**config.mk**
```make
export PLATFORM = ihp-sg13g2
export DESIGN_NAME = huffman_decoder
export DESIGN_NICKNAME = d
export VERILOG_FILES = /design/src/rtl/huffman_decoder.sv
export SDC_FILE = /design/constraint.sdc
export NUM_CORES = 1
export LEC_CHECK = 0
export BUFFER_PORTS_ARGS = -buffer_cell sg13g2_buf_2
export CAP_MARGIN = 20
export CORE_MARGIN = 20
export CORE_UTILIZATION = 56
export DETAILED_ROUTE_END_ITERATION = 10
export PLACE_DENSITY = 0.79
export SYNTH_ARGS = -nofsm -noshare
export SYNTH_HDL_FRONTEND = slang
export SYNTH_SLANG_ARGS = --single-unit
```
**constraint.sdc**
```tcl
create_clock -name clk -period 1.7 [get_ports clk]
set_input_delay 0.17 -clock clk [delete_from_list [all_inputs] [get_ports clk]]
set_output_delay 0.17 -clock clk [all_outputs]
set_load 0.03 [all_outputs]
```
**src/rtl/huffman_decoder.sv**
```systemverilog
// Serial Huffman decoder: 16-entry loadable code table, one coded bit per cycle.
// Optional error counter enabled by defining HUF_ERR_CNT_EN.
module huffman_decoder #(
   parameter int CODE_W = 8,
   parameter int CNT_W  = 8
) (
   input  logic              clk,
   input  logic              rst_n,
   input  logic              tbl_wr,
   input  logic [3:0]        tbl_sym,
   input  logic [3:0]        tbl_len,
   input  logic [CODE_W-1:0] tbl_code,
   input  logic [CNT_W-1:0]  num_sym,
   input  logic              start,
   input  logic              bit_in,
   input  logic              bit_vld,
   output logic              bit_rdy,
   output logic [3:0]        sym_out,
   output logic              sym_vld,
   output logic              done,
   output logic              err,
   output logic [CNT_W-1:0]  err_cnt,
   output logic [1:0]        state_dbg
);

   // Bit stream handshake: a bit transfers on every rising edge where bit_vld && bit_rdy.
   typedef enum logic [1:0] {IDLE = 2'd0, DECODE = 2'd1, DONE = 2'd2} state_t;

   state_t            state, state_nxt;
   logic [CODE_W-1:0] acc, acc_nxt, wr_code;
   logic [3:0]        len_cnt, len_nxt, hit_idx;
   logic [CNT_W-1:0]  dec_cnt, num_r;
   logic [3:0]        t_len  [16];
   logic [CODE_W-1:0] t_code [16];
   logic              accept, hit, last_sym, take_start, err_evt;

   assign accept   = (state == DECODE) && bit_vld;
   assign acc_nxt  = {acc[CODE_W-2:0], bit_in};
   assign len_nxt  = len_cnt + 4'd1;
   assign err_evt  = accept && !hit && (len_nxt == 4'(CODE_W));
   assign last_sym = hit && (CNT_W'(dec_cnt + 1'b1) == num_r);
   assign state_dbg = state;

   // Descending scan so the lowest matching index is the one left standing.
   always_comb begin
      hit     = 1'b0;
      hit_idx = 4'd0;
      for (int i = 15; i >= 0; i--) begin
         if (t_len[i] == len_nxt && t_code[i] == acc_nxt) begin
            hit     = 1'b1;
            hit_idx = 4'(i);
         end
      end
   end

   // Bits above the codeword length are dropped so a full-width compare is exact.
   always_comb begin
      wr_code = '0;
      for (int b = 0; b < CODE_W; b++) begin
         wr_code[b] = tbl_code[b] & (b < int'(tbl_len));
      end
   end

   always_ff @(posedge clk or negedge rst_n) begin
      if (!rst_n) state <= IDLE;
      else        state <= state_nxt;
   end

   always_comb begin
      state_nxt  = state;
      take_start = 1'b0;
      bit_rdy    = 1'b0;
      done       = 1'b0;
      case (state)
         IDLE, DONE: begin
            done = (state == DONE);
            if (start) begin
               take_start = 1'b1;
               state_nxt  = (num_sym == '0) ? DONE : DECODE;
            end
         end
         DECODE: begin
            bit_rdy = 1'b1;
            if (accept && last_sym) state_nxt = DONE;
         end
         default: state_nxt = IDLE;
      endcase
   end

   always_ff @(posedge clk or negedge rst_n) begin
      if (!rst_n) begin
         acc     <= '0;
         len_cnt <= '0;
         dec_cnt <= '0;
         num_r   <= '0;
         sym_out <= '0;
         sym_vld <= 1'b0;
         err     <= 1'b0;
         for (int i = 0; i < 16; i++) begin
            t_len[i]  <= '0;
            t_code[i] <= '0;
         end
      end else begin
         sym_vld <= 1'b0;
         err     <= 1'b0;
         if (state == IDLE && tbl_wr) begin
            t_len[tbl_sym]  <= (tbl_len > 4'(CODE_W)) ? 4'd0 : tbl_len;
            t_code[tbl_sym] <= wr_code;
         end
         if (take_start) begin
            num_r   <= num_sym;
            dec_cnt <= '0;
            acc     <= '0;
            len_cnt <= '0;
         end
         if (accept) begin
            if (hit) begin
               sym_out <= hit_idx;
               sym_vld <= 1'b1;
               dec_cnt <= dec_cnt + 1'b1;
               acc     <= '0;
               len_cnt <= '0;
            end else if (err_evt) begin
               err     <= 1'b1;
               acc     <= '0;
               len_cnt <= '0;
            end else begin
               acc     <= acc_nxt;
               len_cnt <= len_nxt;
            end
         end
      end
   end

`ifdef HUF_ERR_CNT_EN
   logic [CNT_W-1:0] err_cnt_r;
   always_ff @(posedge clk or negedge rst_n) begin
      if (!rst_n)                           err_cnt_r <= '0;
      else if (take_start)                  err_cnt_r <= '0;
      else if (err_evt && err_cnt_r != '1)  err_cnt_r <= err_cnt_r + 1'b1;
   end
   assign err_cnt = err_cnt_r;
`else
   assign err_cnt = '0;
`endif

endmodule

```
# After elaboration in Yosys (flattened, before gate mapping)

Index checks and enable logic that the tools add are counted.

Order comparisons: 11
Muxes and demuxes: 63
Reduce and logical (&&, ||, !) cells: 30
Add/subtract/negate cells: 2
Bitwise logic cells: 9
Equal/unequal tests: 38

Operator list:

| cell                                                                          | count |
|---|---|
| 8-bit equality test                                                           | 17 |
| 128-bit bitwise mux                                                           | 1 |
| 4-bit two-way mux                                                             | 22 |
| 64-bit bitwise mux                                                            | 1 |
| 4-bit equality test                                                           | 16 |
| 8-bit demux with 4-bit select                                                 | 1 |
| 8-bit two-way mux                                                             | 4 |
| 7-bit two-way mux                                                             | 4 |
| 1-bit two-way mux                                                             | 25 |
| 1-bit logical AND                                                             | 23 |
| 4-bit demux with 4-bit select                                                 | 1 |
| 3-bit by 4-bit less-than comparator with 1-bit output (first input constant)  | 4 |
| 8-bit by 1-bit adder with 8-bit output (second input constant)                | 1 |
| 1-bit bitwise AND                                                             | 8 |
| 8-bit logical NOT                                                             | 1 |
| 1-bit by 4-bit less-than comparator with 1-bit output (first input constant)  | 2 |
| 2-bit by 4-bit less-than comparator with 1-bit output (first input constant)  | 2 |
| 2-bit two-way mux                                                             | 3 |
| 5-bit greater-or-equal comparator (second input constant)                     | 1 |
| 5-bit by 1-bit less-than comparator with 1-bit output (second input constant) | 1 |
| 4-bit inverter with 5-bit output                                              | 1 |
| 4-bit by 1-bit adder with 4-bit output (second input constant)                | 1 |
| 4-bit equality test (second input constant)                                   | 1 |
| 4-bit > comparator (second input constant)                                    | 1 |
| other kinds (10)                                                              | 11 |

Input bits: 30
Word-level logic and storage cells: 193
Bits in registers: 227
Output and inout bits: 18

# Logic depth before layout (Yosys ltp)

Gate-level depths: netlist of the first run.

Depth in word-level cells: 25
Mapped depth: 14

# Worst setup path before layout of the first run

Ideal clock, no wire load.

Path kind: reg-to-reg
Start point: register len_cnt[1]
End point: register acc[5]
Arrival time: 1,599 ps
Path slack: -16 ps
Path buffers: 3
Cell stages (with the launch flop): 13
Path through: dfrbpq_1 -> buf_16 -> nand3_1 -> xor2_1 -> and2_1 -> or4_1 -> nand2_2 -> nor4_2 -> nand3_1 -> buf_4 -> nor2b_2 -> buf_8 -> a21o_1

Word-level cells in the longest chain between the ends: 25
Elaborated cells on any way between the ends: 56

Ends and longest elaborated chain:

| what                                       | RTL line | RTL |
|---|---|---|
| from (decl)                                | 31       | `logic [3:0] len_cnt, len_nxt, hit_idx;` |
| from (signal assigned)                     | 129      | `len_cnt <= len_nxt;` |
| 4-bit by 1-bit adder with 4-bit output (*) | 39       | `assign len_nxt = len_cnt + 4'd1;` |
| 4-bit equality test                        | 49       | `if (t_len[i] == len_nxt && t_code[i] == acc_nxt) begin` |
| 1-bit logical AND                          | 49       |  |
| 1-bit two-way mux (16 in a row)            | 49       |  |
| 1-bit logical NOT                          | 40       | `assign err_evt = accept && !hit && (len_nxt == 4'(CODE_W));` |
| 1-bit logical AND (2 in a row)             | 40       |  |
| 7-bit two-way mux                          | 123      | `end else if (err_evt) begin` |
| 7-bit two-way mux (*)                      | 117      | `if (hit) begin` |
| 7-bit two-way mux (*)                      | 116      | `if (accept) begin` |
| to (signal assigned)                       | 128      | `acc <= acc_nxt;` |
| to (decl)                                  | 30       | `logic [CODE_W-1:0] acc, acc_nxt, wr_code;` |

Every way passes the cells marked *; elsewhere a longest branch is shown, timed or not.
A chain may end at the register's enable or synchronous reset.

# Worst setup path in the final report of the first run

Start point: register len_cnt[0]
End point: register len_cnt[2]

Word-level cells in the longest chain between the ends: 25
Elaborated cells on any way between the ends: 56

Ends and longest elaborated chain:

| what                                       | RTL line |
|---|---|
| 4-bit by 1-bit adder with 4-bit output (*) | 39 |
| 4-bit equality test                        | 49 |
| 1-bit logical AND                          | 49 |
| 1-bit two-way mux (16 in a row)            | 49 |
| 1-bit logical NOT                          | 40 |
| 1-bit logical AND (2 in a row)             | 40 |
| 4-bit two-way mux                          | 123 |
| 4-bit two-way mux (*)                      | 117 |
| 4-bit two-way mux (*)                      | 116 |

Marked as above.

==> out/qor.csv, run 1 <==
stage,metric,value,unit
outcome,outcome,"complete, but fails checks",
outcome,violations in the final reports,setup timing,
global_route,first-pass GRT wire length,71.0,mm
critical_path,critical path class,reg2reg,
global_route,Metal2 Use GR,27.5,%
floorplanning,Die W,238,um
drt,Via density,6.53,
floorplanning,Die H,238,um
clocking,clock buffer depth,3,
clocking,Clk Tree Root Cell,buf_8,
clocking,Worst-Skew Late Latency,0.29,ns
floorplanning,Taps Inserted,0,
clocking,clk sinks,227,
global_route,GR Util Metal4,0.175,%
yosys,area share of the largest cell type after synthesis,50.5,%
critical_path,CP Max Fanout,6,
place,Post-DP HPWL,35.0,mm
clocking,Hold Buf Count CTS,0,
place,Placer Congestion,0.517,
timing,max-fanout violation count,0,
global_route,largest net degree at the start of global routing,9,
critical_path,worst path bufs/invs,4,
floorplanning,Rows,51,
timing,Final TNS setup,-4.35,ns
timing,setup slack after layout,-0.226,ns
yosys,Main synth FF type,dfrbpq_1,
timing,fin crit period,1.93,ns
timing,Tcrit/Tclk final,113,%
timing,Max-slew headroom,85.2,%
floorplanning,Die ar.,56800,um2
timing,RSZ-0062 raised after global routing,yes,
timing,fmax,519,MHz
power,peak supply drop,20.4,mV
timing,worst-margin pin slew,0.372,ns
critical_path,sequence of cells on the critical path,xnor2_1 > buf_8 > buf_8 > xnor2_1 > nor4_2 > a21oi_2 > a22oi_1 > nor4_2 > nand3_1 > buf_1 > buf_2 > a21oi_2 > a21o_1,
final_layout,fillers,1627,
floorplanning,Initial Util,57.8,%
global_route,initial antenna violation count,0,
yosys,post-synthesis cell area,22000,um2
critical_path,Worst path max stage delay,0.25,ns
final_layout,antenna diode count,0,
timing,Clock Skews,0.00827,ns
yosys,Mapped Avg Cell Area,18.6,um2
timing,fin. max-slew vios,0,
floorplanning,IO Count,48,
yosys,leading area contributor after synthesis,dfrbpq_1,
drt,Routed Antenna Nets,0,
clocking,CTS tree,done,
final_layout,Nets,1498,
clocking,CTS Buf Count,38,
yosys,Synth warnings,1,
final_layout,fin cells,1470,
drt,drt pass-1 iters,4,
critical_path,Setup crit end kind,flop,
final_layout,area delta synth->final,18.9,%
drt,DR WL/cell,31.9,um
drt,drt initial violations,606,
timing,# setup viols final,27,
critical_path,Reg2Reg Setup Slack,-0.23,ns
flow_run,Max Cap Viol,0,
clocking,H-Tree Level Count,3,
global_route,gr busiest metal,Metal2,
global_route,vias in the first global route,9505,
drt,routed wire length,46.9,mm
global_route,grt ovf,0,
power,LEAKAGE,961,nW
final_layout,"commonest non-fill, non-tap cell in the layout",dfrbpq_1,
min_path,type of the tightest min-delay check,in2reg,
floorplanning,Core ar.,38100,um2
drt,DR vias,9600,
yosys,number of synthesized register bits,227,
clocking,"CTS clk-pin slew, worst paths",0.03,ns
yosys,Yosys cell types,37,
yosys,Synth Instances,1185,
global_route,Total GRT Usage,10.7,%
power,Power Dens Cells,807,nW/um2
final_layout,most frequent cells in the layout,"dfrbpq_1 (218), buf_1 (202), xnor2_1 (133), nand2_1 (132), mux2_1 (128)",
yosys,top post-synthesis cells by area,"dfrbpq_1 (50%), mux2_1 (11%), xnor2_1 (8.8%), o21ai_1 (4.9%), nand2_1 (4.5%)",
yosys,"Seq/Total Area, Yosys",50.5,%
place,# placed instances,1405,
critical_path,Worst path top cell family by delay,simple AND/OR/NAND/NOR gates,
critical_path,Worst EP arrival,2.10,ns
timing,Final Hold Viols,0,
global_route,Metal3 usage in global routing,16.4,%
critical_path,"Slowest-stage cell, CP",nor4_2,
drt,# DRC,0,
critical_path,startpoint types,flop,
place,Port Buffers,39,
final_layout,share of cells above drive strength 1,15.2,%
critical_path,Critical Path RT,1.87,ns
[logic make-up after synthesis]
family                    share of synthesized area (%)
AOI/OAI and AO/OA                                  7.13
xor gates and xnor gates                           12.3
buffers and inverters                              5.79
DFF                                                50.5
muxes                                              10.5
other                                            0.0329
and+or+nand+nor                                    13.8
[metrics by stage]
stage / utilization, % / hold slack, ns / cell area [um2] / power (W) / setup slack [ns]
after floorplan: - / 0.267 / 22100 / 0.0139 / 0.00251
after global placement: 62.9 / 0.279 / 24000 / 0.0154 / -0.195
after detailed placement: 62.9 / 0.284 / 24000 / 0.0157 / -0.217
after CTS: 68.4 / 0.0531 / 26100 / 0.0209 / -0.147
after global routing: 68.7 / 0.0409 / 26200 / 0.0219 / -0.387
final: 68.7 / 0.0808 / 26200 / 0.0212 / -0.226
[registers in the layout, indices dropped and copies added, names as in the netlist]
name       flops
t_len         64
state_dbg      2
sym_out        4
dec_cnt        8
num_r          8
sym_vld        1
acc            7
t_code       128
err            1
len_cnt        4
[per-layer routing]
metal	routed length, um	up-vias	part of all wire (%)
Metal1	-	4736	-
Metal5	18	-	0.038
Metal4	2480	2	5.3
Metal2	24500	4497	52
Metal3	20000	365	43
[synthesized netlist by cell type, types with 3 or more instances]
library cell	n
a221oi_1	7
nor4_1	20
nor2b_1	23
a21o_1	11
buf_2	10
buf_4	12
buf_1	67
or2_1	6
nand2_1	136
nand3b_1	3
and2_1	22
inv_1	26
buf_8	14
nor3_1	18
a22oi_1	4
xor2_1	53
nand2b_1	26
nor2_1	24
xnor2_1	133
a21oi_2	3
nand3_1	27
mux2_1	128
dfrbpq_1	227
a21oi_1	18
nand4_1	35
o21ai_1	119
nand2_2	3
[where the power goes]
group          internal, W  switching (W)
sequential         0.00954       0.000780
clock              0.00320        0.00161
combinational      0.00305        0.00297
[final cells by class]
type	instances	area, um2	area share [%]
inverters	27	149	0.568
multi-input cells	826	9810	37.4
tie cells	8	58.1	0.222
flip-flops and latches	227	11100	42.5
clock buffers	42	1710	6.52
repair buffers	340	3350	12.8
[final timing paths]
path | cells past startpoint | from | endpoint
max reg2reg | 13 | len_cnt[0]$_DFFE_PN0P_ | len_cnt[2]$_DFFE_PN0P_
max in group asynchronous | 4 | rst_n | t_code[103]$_DFFE_PN0P_
min reg2reg | 2 | t_code[71]$_DFFE_PN0P_ | t_code[71]$_DFFE_PN0P_
min | 2 | num_sym[4] | num_r[4]$_DFFE_PN0P_
max | 13 | len_cnt[0]$_DFFE_PN0P_ | len_cnt[2]$_DFFE_PN0P_
min in group asynchronous | 2 | rst_n | t_code[28]$_DFFE_PN0P_
[what timing repair did]
item | 4_1_cts | 5_1_grt
pin swaps | 27 | 22
setup endpoints to repair | 27 | 27
gates resized for setup | 37 | 30
setup buffers | 26 | 14
[worst register-to-register path, delay by kind of cell, from the launching register on]
| kind | cells | stage delay (ns) |
|---|---|---|
| buffers and inverters | 4 | 0.42 |
| xor gates and xnor gates | 2 | 0.28 |
| DFF | 1 | 0.21 |
| and+or+nand+nor | 3 | 0.53 |
| AOI/OAI and AO/OA | 4 | 0.38 |
Note: power is estimated with default switching activity, not from simulation.
==> inputs of run 2 (changes only) <==
Settings changed: MAX_ROUTING_LAYER set to Metal4.
==> run 2 against run 1 <==
  * The run still ends with setup timing unresolved
  * Global-route usage up 4.1 points
  * Critical path depth is the same
  * Die area did not move
  * Power increased by 0.61%
  * Register-to-register slack lost 0.06 ns
  * Flip-flop and latch count is the same
==> out/qor.csv, run 2 (synthesis gave the netlist of run 1 again) <==
stage,metric,value,unit
outcome,outcome,"complete, but fails checks",
outcome,violations in the final reports,setup timing,
power,Final Power,0.0213,W
timing,fin. max-slew vios,0,
global_route,vias in the first global route,9532,
critical_path,sequence of cells on the critical path,xnor2_1 > buf_8 > buf_4 > nand2b_1 > a221oi_1 > nand4_1 > nand3_1 > buf_2 > buf_8 > nor3_2 > a21o_2 > a21oi_1 > o21ai_1,
final_layout,fillers,1620,
critical_path,"Top cell by count, worst path",buf_8,
floorplanning,Die W,238,um
power,switching pwr,0.00539,W
drt,DR vias,9637,
final_layout,antenna diode count,0,
drt,Routed Antenna Nets,0,
critical_path,critical path class,reg2reg,
final_layout,area delta synth->final,19.6,%
timing,Max-slew headroom,85.1,%
global_route,grt ovf,0,
floorplanning,Die H,238,um
final_layout,"commonest non-fill, non-tap cell in the layout",dfrbpq_1,
critical_path,worst path bufs/invs,4,
floorplanning,Core ar.,38100,um2
clocking,clk sinks,227,
power,Comb power frac,28.9,%
final_layout,biggest regs,"t_code x128, t_len x64",
clocking,Hold Buf Count CTS,0,
power,Net Sw Frac,25.3,%
critical_path,CP Max Fanout,8,
critical_path,Reg-to-Reg End,dec_cnt[2]$_DFF_PN0_,
critical_path,startpoint types,flop,
power,Int Power,0.0159,W
critical_path,Reg2Reg Setup Slack,-0.28,ns
floorplanning,Taps Inserted,0,
critical_path,FF-to-FF path depth,13,
timing,Hold WS,0.0813,ns
min_path,worst hold path stage count,2,
min_path,type of the tightest min-delay check,in2reg,
timing,worst-margin pin slew,0.373,ns
power,peak supply drop,21.5,mV
power,Power Dens Cells,808,nW/um2
critical_path,Worst path top cell family by delay,compound AO/OA/AOI/OAI gates,
clocking,H-Tree Level Count,3,
final_layout,most frequent cells in the layout,"dfrbpq_1 (218), buf_1 (212), xnor2_1 (133), nand2_1 (132), mux2_1 (128)",
critical_path,Worst path max stage delay,0.26,ns
timing,RSZ-0062 raised after global routing,yes,
timing,Clock Skews,0.00678,ns
place,Port Buffers,39,
timing,Final Hold Viols,0,
drt,drt initial violations,660,
critical_path,"Slowest-stage cell, CP",nand4_1,
floorplanning,Initial Util,57.8,%
global_route,initial antenna violation count,0,
drt,DR WL/cell,31.7,um
final_layout,Final Util,69.1,%
timing,# setup viols final,27,
timing,fmax,505,MHz
clocking,CTS tree,done,
power,Flop pwr share,48.5,%
min_path,hold_sp,num_sym[4],
clocking,CTS Buf Count,38,
clocking,clock buffer depth,3,
final_layout,Nets,1514,
place,Placer Congestion,0.641,
floorplanning,Die ar.,56800,um2
timing,max-fanout violation count,0,
timing,setup slack after layout,-0.282,ns
clocking,Worst-Skew Late Latency,0.29,ns
drt,routed wire length,47.1,mm
drt,# DRC,0,
final_layout,Biggest register,t_code,
critical_path,Setup crit end kind,flop,
drt,Via density,6.49,
min_path,Worst Hold End,num_r[4]$_DFFE_PN0P_,
place,dpl ws,-0.217,ns
clocking,"CTS clk-pin slew, worst paths",0.03,ns
floorplanning,Rows,51,
floorplanning,IO Count,48,
global_route,largest net degree at the start of global routing,9,
drt,drt pass-1 iters,5,
critical_path,Critical Path RT,1.87,ns
flow_run,Max Cap Viol,0,
timing,fin crit period,1.98,ns
timing,Tcrit/Tclk final,117,%
place,Post-DP HPWL,35.0,mm
power,clock share of power,22.6,%
final_layout,flip-flop count of the largest register after layout,128,
critical_path,Setup crit start,len_cnt[0]$_DFFE_PN0P_,
critical_path,Worst EP arrival,2.15,ns
global_route,Total GRT Usage,14.8,%
global_route,first-pass GRT wire length,71.3,mm
clocking,Clk Tree Root Cell,buf_8,
power,LEAKAGE,955,nW
final_layout,share of cells above drive strength 1,15.5,%
critical_path,worst r2r src,len_cnt[0]$_DFFE_PN0P_,
==> run 2: cell count changes in the layout (fill, tap and decap cells not counted) <==
cell     delta
buf_8       +3
a21oi_1     -1
nor3_1      +1
buf_2       +2
buf_4       +2
buf_1      +10
buf_16      -1
a21oi_2     +1
nor3_2      -1
==> run 2: metal layers <==
metal / GRT usage (%) / up-vias / wire, um / part of all wire [%]
Metal5: - / - / 0 / 0
Metal4: 0.137 / 0 / 2420 / 5.1
Metal3: 16.4 / 352 / 20100 / 43
Metal2: 27.5 / 4514 / 24600 / 52
Metal1: - / 4771 / - / -
==> run 2: worst reg2reg max path, delay by kind of cell (launching register included) <==
kind,cells,stage delay (ns)
flip-flops,1,0.21
XOR/XNOR,1,0.14
AND/OR/NAND/NOR,4,0.52
AO/OA/AOI/OAI,4,0.55
buffers and inverters,4,0.44
==> run 2: final cells by class <==
class / instances / area [um2] / share of cell area, %
repair buffers: 356 / 3490 / 13.3
tie cells: 8 / 58.1 / 0.220
clock buffers: 42 / 1710 / 6.49
inverters: 27 / 149 / 0.565
multi-input cells: 826 / 9810 / 37.2
flip-flops and latches: 227 / 11100 / 42.3
==> run 2: how the worst max path moves through the flow <==
stage	to	slack [ns]	cells past startpoint
after floorplan	acc[5]$_DFFE_PN0P_	0.003	12
after global placement	dec_cnt[7]$_DFF_PN0_	-0.19	13
after detailed placement	acc[5]$_DFFE_PN0P_	-0.22	11
after CTS	dec_cnt[2]$_DFF_PN0_	-0.15	14
after global routing	acc[1]$_DFFE_PN0P_	-0.36	14
final	dec_cnt[2]$_DFF_PN0_	-0.28	13
==> run 2: metrics by stage <==
stage	std cells	TNS (ns)	instance area, um2
2_1_floorplan	1192	0	22100
3_3_place_gp	1405	-3.54	24000
3_5_place_dp	1405	-4.31	24000
4_1_cts	1468	-2.34	26100
5_1_grt	1486	-8.12	26400
6_report	1486	-5.80	26400
==> run 2: power by group through the flow <==
| stage | registers, W | logic [W] | clock network (W) |
|---|---|---|---|
| after floorplan | 0.0101 | 0.00377 | 0 |
| after global placement | 0.0103 | 0.00515 | 0 |
| after detailed placement | 0.0103 | 0.00531 | 0 |
| after CTS | 0.0103 | 0.00578 | 0.00480 |
| after global routing | 0.0104 | 0.00661 | 0.00501 |
| final | 0.0103 | 0.00615 | 0.00481 |
==> run 2: timing repair <==
| action | CTS | global route |
|---|---|---|
| setup endpoints to repair | 27 | 27 |
| pin swaps | 27 | 19 |
| setup buffers | 26 | 24 |
| resized for setup | 37 | 31 |
| cloned | 0 | 0 |
==> inputs of run 3 (changes only) <==
Settings changed: CORE_UTILIZATION 56 to 61, PLACE_DENSITY 0.79 to 0.82.
Clock period 1.7 ns to 2.47 ns, I/O delays scaled along.
==> run 3 against run 2 <==
  * The flow now finishes without violations
  * Fmax is 15% lower
  * Via count shrank 4.9%
  * Flip-flop and latch count did not move
  * Global-route usage increased by 0.22 points
  * Utilization down 0.25 points
  * Routed wire length shrank 8.0%
  * Combinational power fell by 47%
  * Non-clock buffer count down 170
  * Highest routed layer unchanged
==> out/qor.csv, run 3 (synthesis gave the netlist of run 1 again) <==
stage,metric,value,unit
power,peak supply drop,17.5,mV
drt,DR WL/cell,32.9,um
flow_run,Max Cap Viol,0,
critical_path,critical path class,reg2reg,
final_layout,Nets,1344,
final_layout,share of cells above drive strength 1,8.89,%
critical_path,startpoint types,flop,
drt,routed wire length,43.3,mm
timing,fin. max-slew vios,0,
critical_path,Worst path max stage delay,0.24,ns
timing,max-fanout violation count,0,
outcome,outcome,finished clean,
clocking,CTS Buf Count,38,
final_layout,antenna diode count,0,
drt,drt initial violations,507,
drt,wire length on Metal2,22.1,mm
timing,# setup viols final,0,
clocking,"CTS clk-pin slew, worst paths",0.03,ns
critical_path,Setup crit start,len_cnt[0]$_DFFE_PN0P_,
drt,drt pass-1 iters,4,
floorplanning,Core ar.,35100,um2
clocking,H-Tree Level Count,3,
floorplanning,Initial Util,62.7,%
floorplanning,Rows,49,
final_layout,biggest regs,"t_code x128, t_len x64",
timing,Max-slew headroom,68.3,%
timing,Final TNS setup,0,ns
clocking,clk sinks,227,
place,Port Buffers,39,
timing,Clock Skews,0.00572,ns
timing,worst-margin pin slew,0.795,ns
floorplanning,IO Count,48,
timing,fin crit period,2.32,ns
global_route,initial antenna violation count,0,
final_layout,most frequent cells in the layout,"dfrbpq_1 (227), nand2_1 (136), xnor2_1 (133), mux2_1 (128), buf_1 (122)",
clocking,CTS tree,done,
final_layout,area of the multi-input gates,9640,um2
floorplanning,Die ar.,52900,um2
drt,Via density,6.96,
min_path,worst hold path stage count,2,
floorplanning,Die H,230,um
global_route,first-pass GRT wire length,66.5,mm
critical_path,Setup crit end kind,flop,
timing,RSZ-0062 raised after global routing,no,
global_route,Total GRT Usage,15.1,%
critical_path,FF-to-FF path depth,13,
timing,Final Hold Viols,0,
critical_path,Critical Path RT,2.63,ns
clocking,Clk Tree Root Cell,buf_8,
min_path,hold_sp,num_sym[2],
drt,Metal3 wire length,19.1,mm
critical_path,"Slowest-stage cell, CP",dfrbpq_1,
timing,Tcrit/Tclk final,93.9,%
power,LEAKAGE,855,nW
place,placed inst area,22500,um2
floorplanning,Die W,230,um
drt,DR vias,9161,
clocking,clock buffer depth,3,
critical_path,worst r2r src,len_cnt[0]$_DFFE_PN0P_,
drt,WL Metal4,2.16,mm
global_route,vias in the first global route,9151,
drt,# DRC,0,
min_path,type of the tightest min-delay check,in2reg,
clocking,Worst-Skew Late Latency,0.29,ns
place,Placer Congestion,0.643,
power,Power Dens Cells,568,nW/um2
floorplanning,Taps Inserted,0,
final_layout,"commonest non-fill, non-tap cell in the layout",dfrbpq_1,
final_layout,sequential cell area,11100,um2
global_route,largest net degree at the start of global routing,9,
critical_path,Worst EP arrival,2.48,ns
global_route,grt ovf,0,
timing,fmax,431,MHz
final_layout,final instance area,24200,um2
critical_path,sequence of cells on the critical path,buf_2 > buf_2 > xor2_1 > nand4_1 > nor4_1 > buf_1 > a22oi_1 > nand3_1 > nor2_2 > a21oi_2 > buf_1 > nand4_1 > o21ai_1,
drt,Routed Antenna Nets,0,
final_layout,area delta synth->final,9.76,%
final_layout,flip-flop count of the largest register after layout,128,
critical_path,CP Max Fanout,8,
place,Post-DP HPWL,32.8,mm
final_layout,fillers,1533,
final_layout,Biggest register,t_code,
clocking,Hold Buf Count CTS,0,
run 3: cell count changes in the layout (fill, tap and decap cells not counted), moves of 6 or more:
cell / before / now
buf_8: 43 / 11
dfrbpq_1: 218 / 227
dfrbpq_2: 9 / 0
buf_1: 212 / 122
nor4_1: 12 / 19
nor4_2: 9 / 2
buf_2: 93 / 60
buf_4: 15 / 2
nor3_1: 12 / 18
nor3_2: 6 / 0
run 3: metal layers:
| metal | part of all wire, % | track usage [%] |
|---|---|---|
| Metal5 | 0 | - |
| Metal4 | 5.0 | 0.475 |
| Metal2 | 51 | 27.0 |
| Metal3 | 44 | 17.1 |
run 3: path summary, 6_finish.rpt:
path / slack (ns) / end
max: 0.15 / dec_cnt[7]$_DFF_PN0_
min: 0.16 / num_r[2]$_DFFE_PN0P_
max reg2reg: 0.15 / dec_cnt[7]$_DFF_PN0_
min reg2reg: 0.29 / t_code[61]$_DFFE_PN0P_
max in group asynchronous: 1.45 / t_code[83]$_DFFE_PN0P_
min in group asynchronous: 0.36 / t_len[14]$_DFFE_PN0P_
run 3: per-stage QoR:
stage	worst slack (ns)	std cells	total power [W]	hold slack, ns	util (%)
4_1_cts	0.188	1316	0.0137	0.137	68.8
2_1_floorplan	0.754	1192	0.00958	0.270	-
6_report	0.150	1316	0.0137	0.159	68.9
3_3_place_gp	0.266	1274	0.0102	0.279	64.0
5_1_grt	0.00602	1316	0.0142	0.123	68.9
3_5_place_dp	0.189	1274	0.0103	0.284	64.0
run 3: critical path, delay by kind of cell (launching register included):
family                 cells  cell delay [ns]
AO/OA/AOI/OAI              3             0.28
XOR/XNOR                   1             0.16
AND/OR/NAND/NOR            5             0.75
flip-flops                 1             0.24
buffers and inverters      4             0.75
run 3: layout make-up:
| type | instances | area share (%) |
|---|---|---|
| Inverter | 27 | 0.615 |
| Timing Repair Buffer | 186 | 6.23 |
| Tie cell | 8 | 0.240 |
| Multi-Input combinational cell | 826 | 39.9 |
| Clock buffer | 42 | 7.07 |
| Sequential cell | 227 | 46.0 |
run 3: power breakdown:
part / internal, W / switching [W]
Clock: 0.00220 / 0.00112
Combinational: 0.00154 / 0.00173
Sequential: 0.00656 / 0.000576
Total: 0.0103 / 0.00343
run 3: what timing repair did:
| action | in CTS | in global routing |
|---|---|---|
| setup endpoints to repair | 0 | 3 |
| setup buffers | 0 | 0 |
| resized for setup | 0 | 1 |
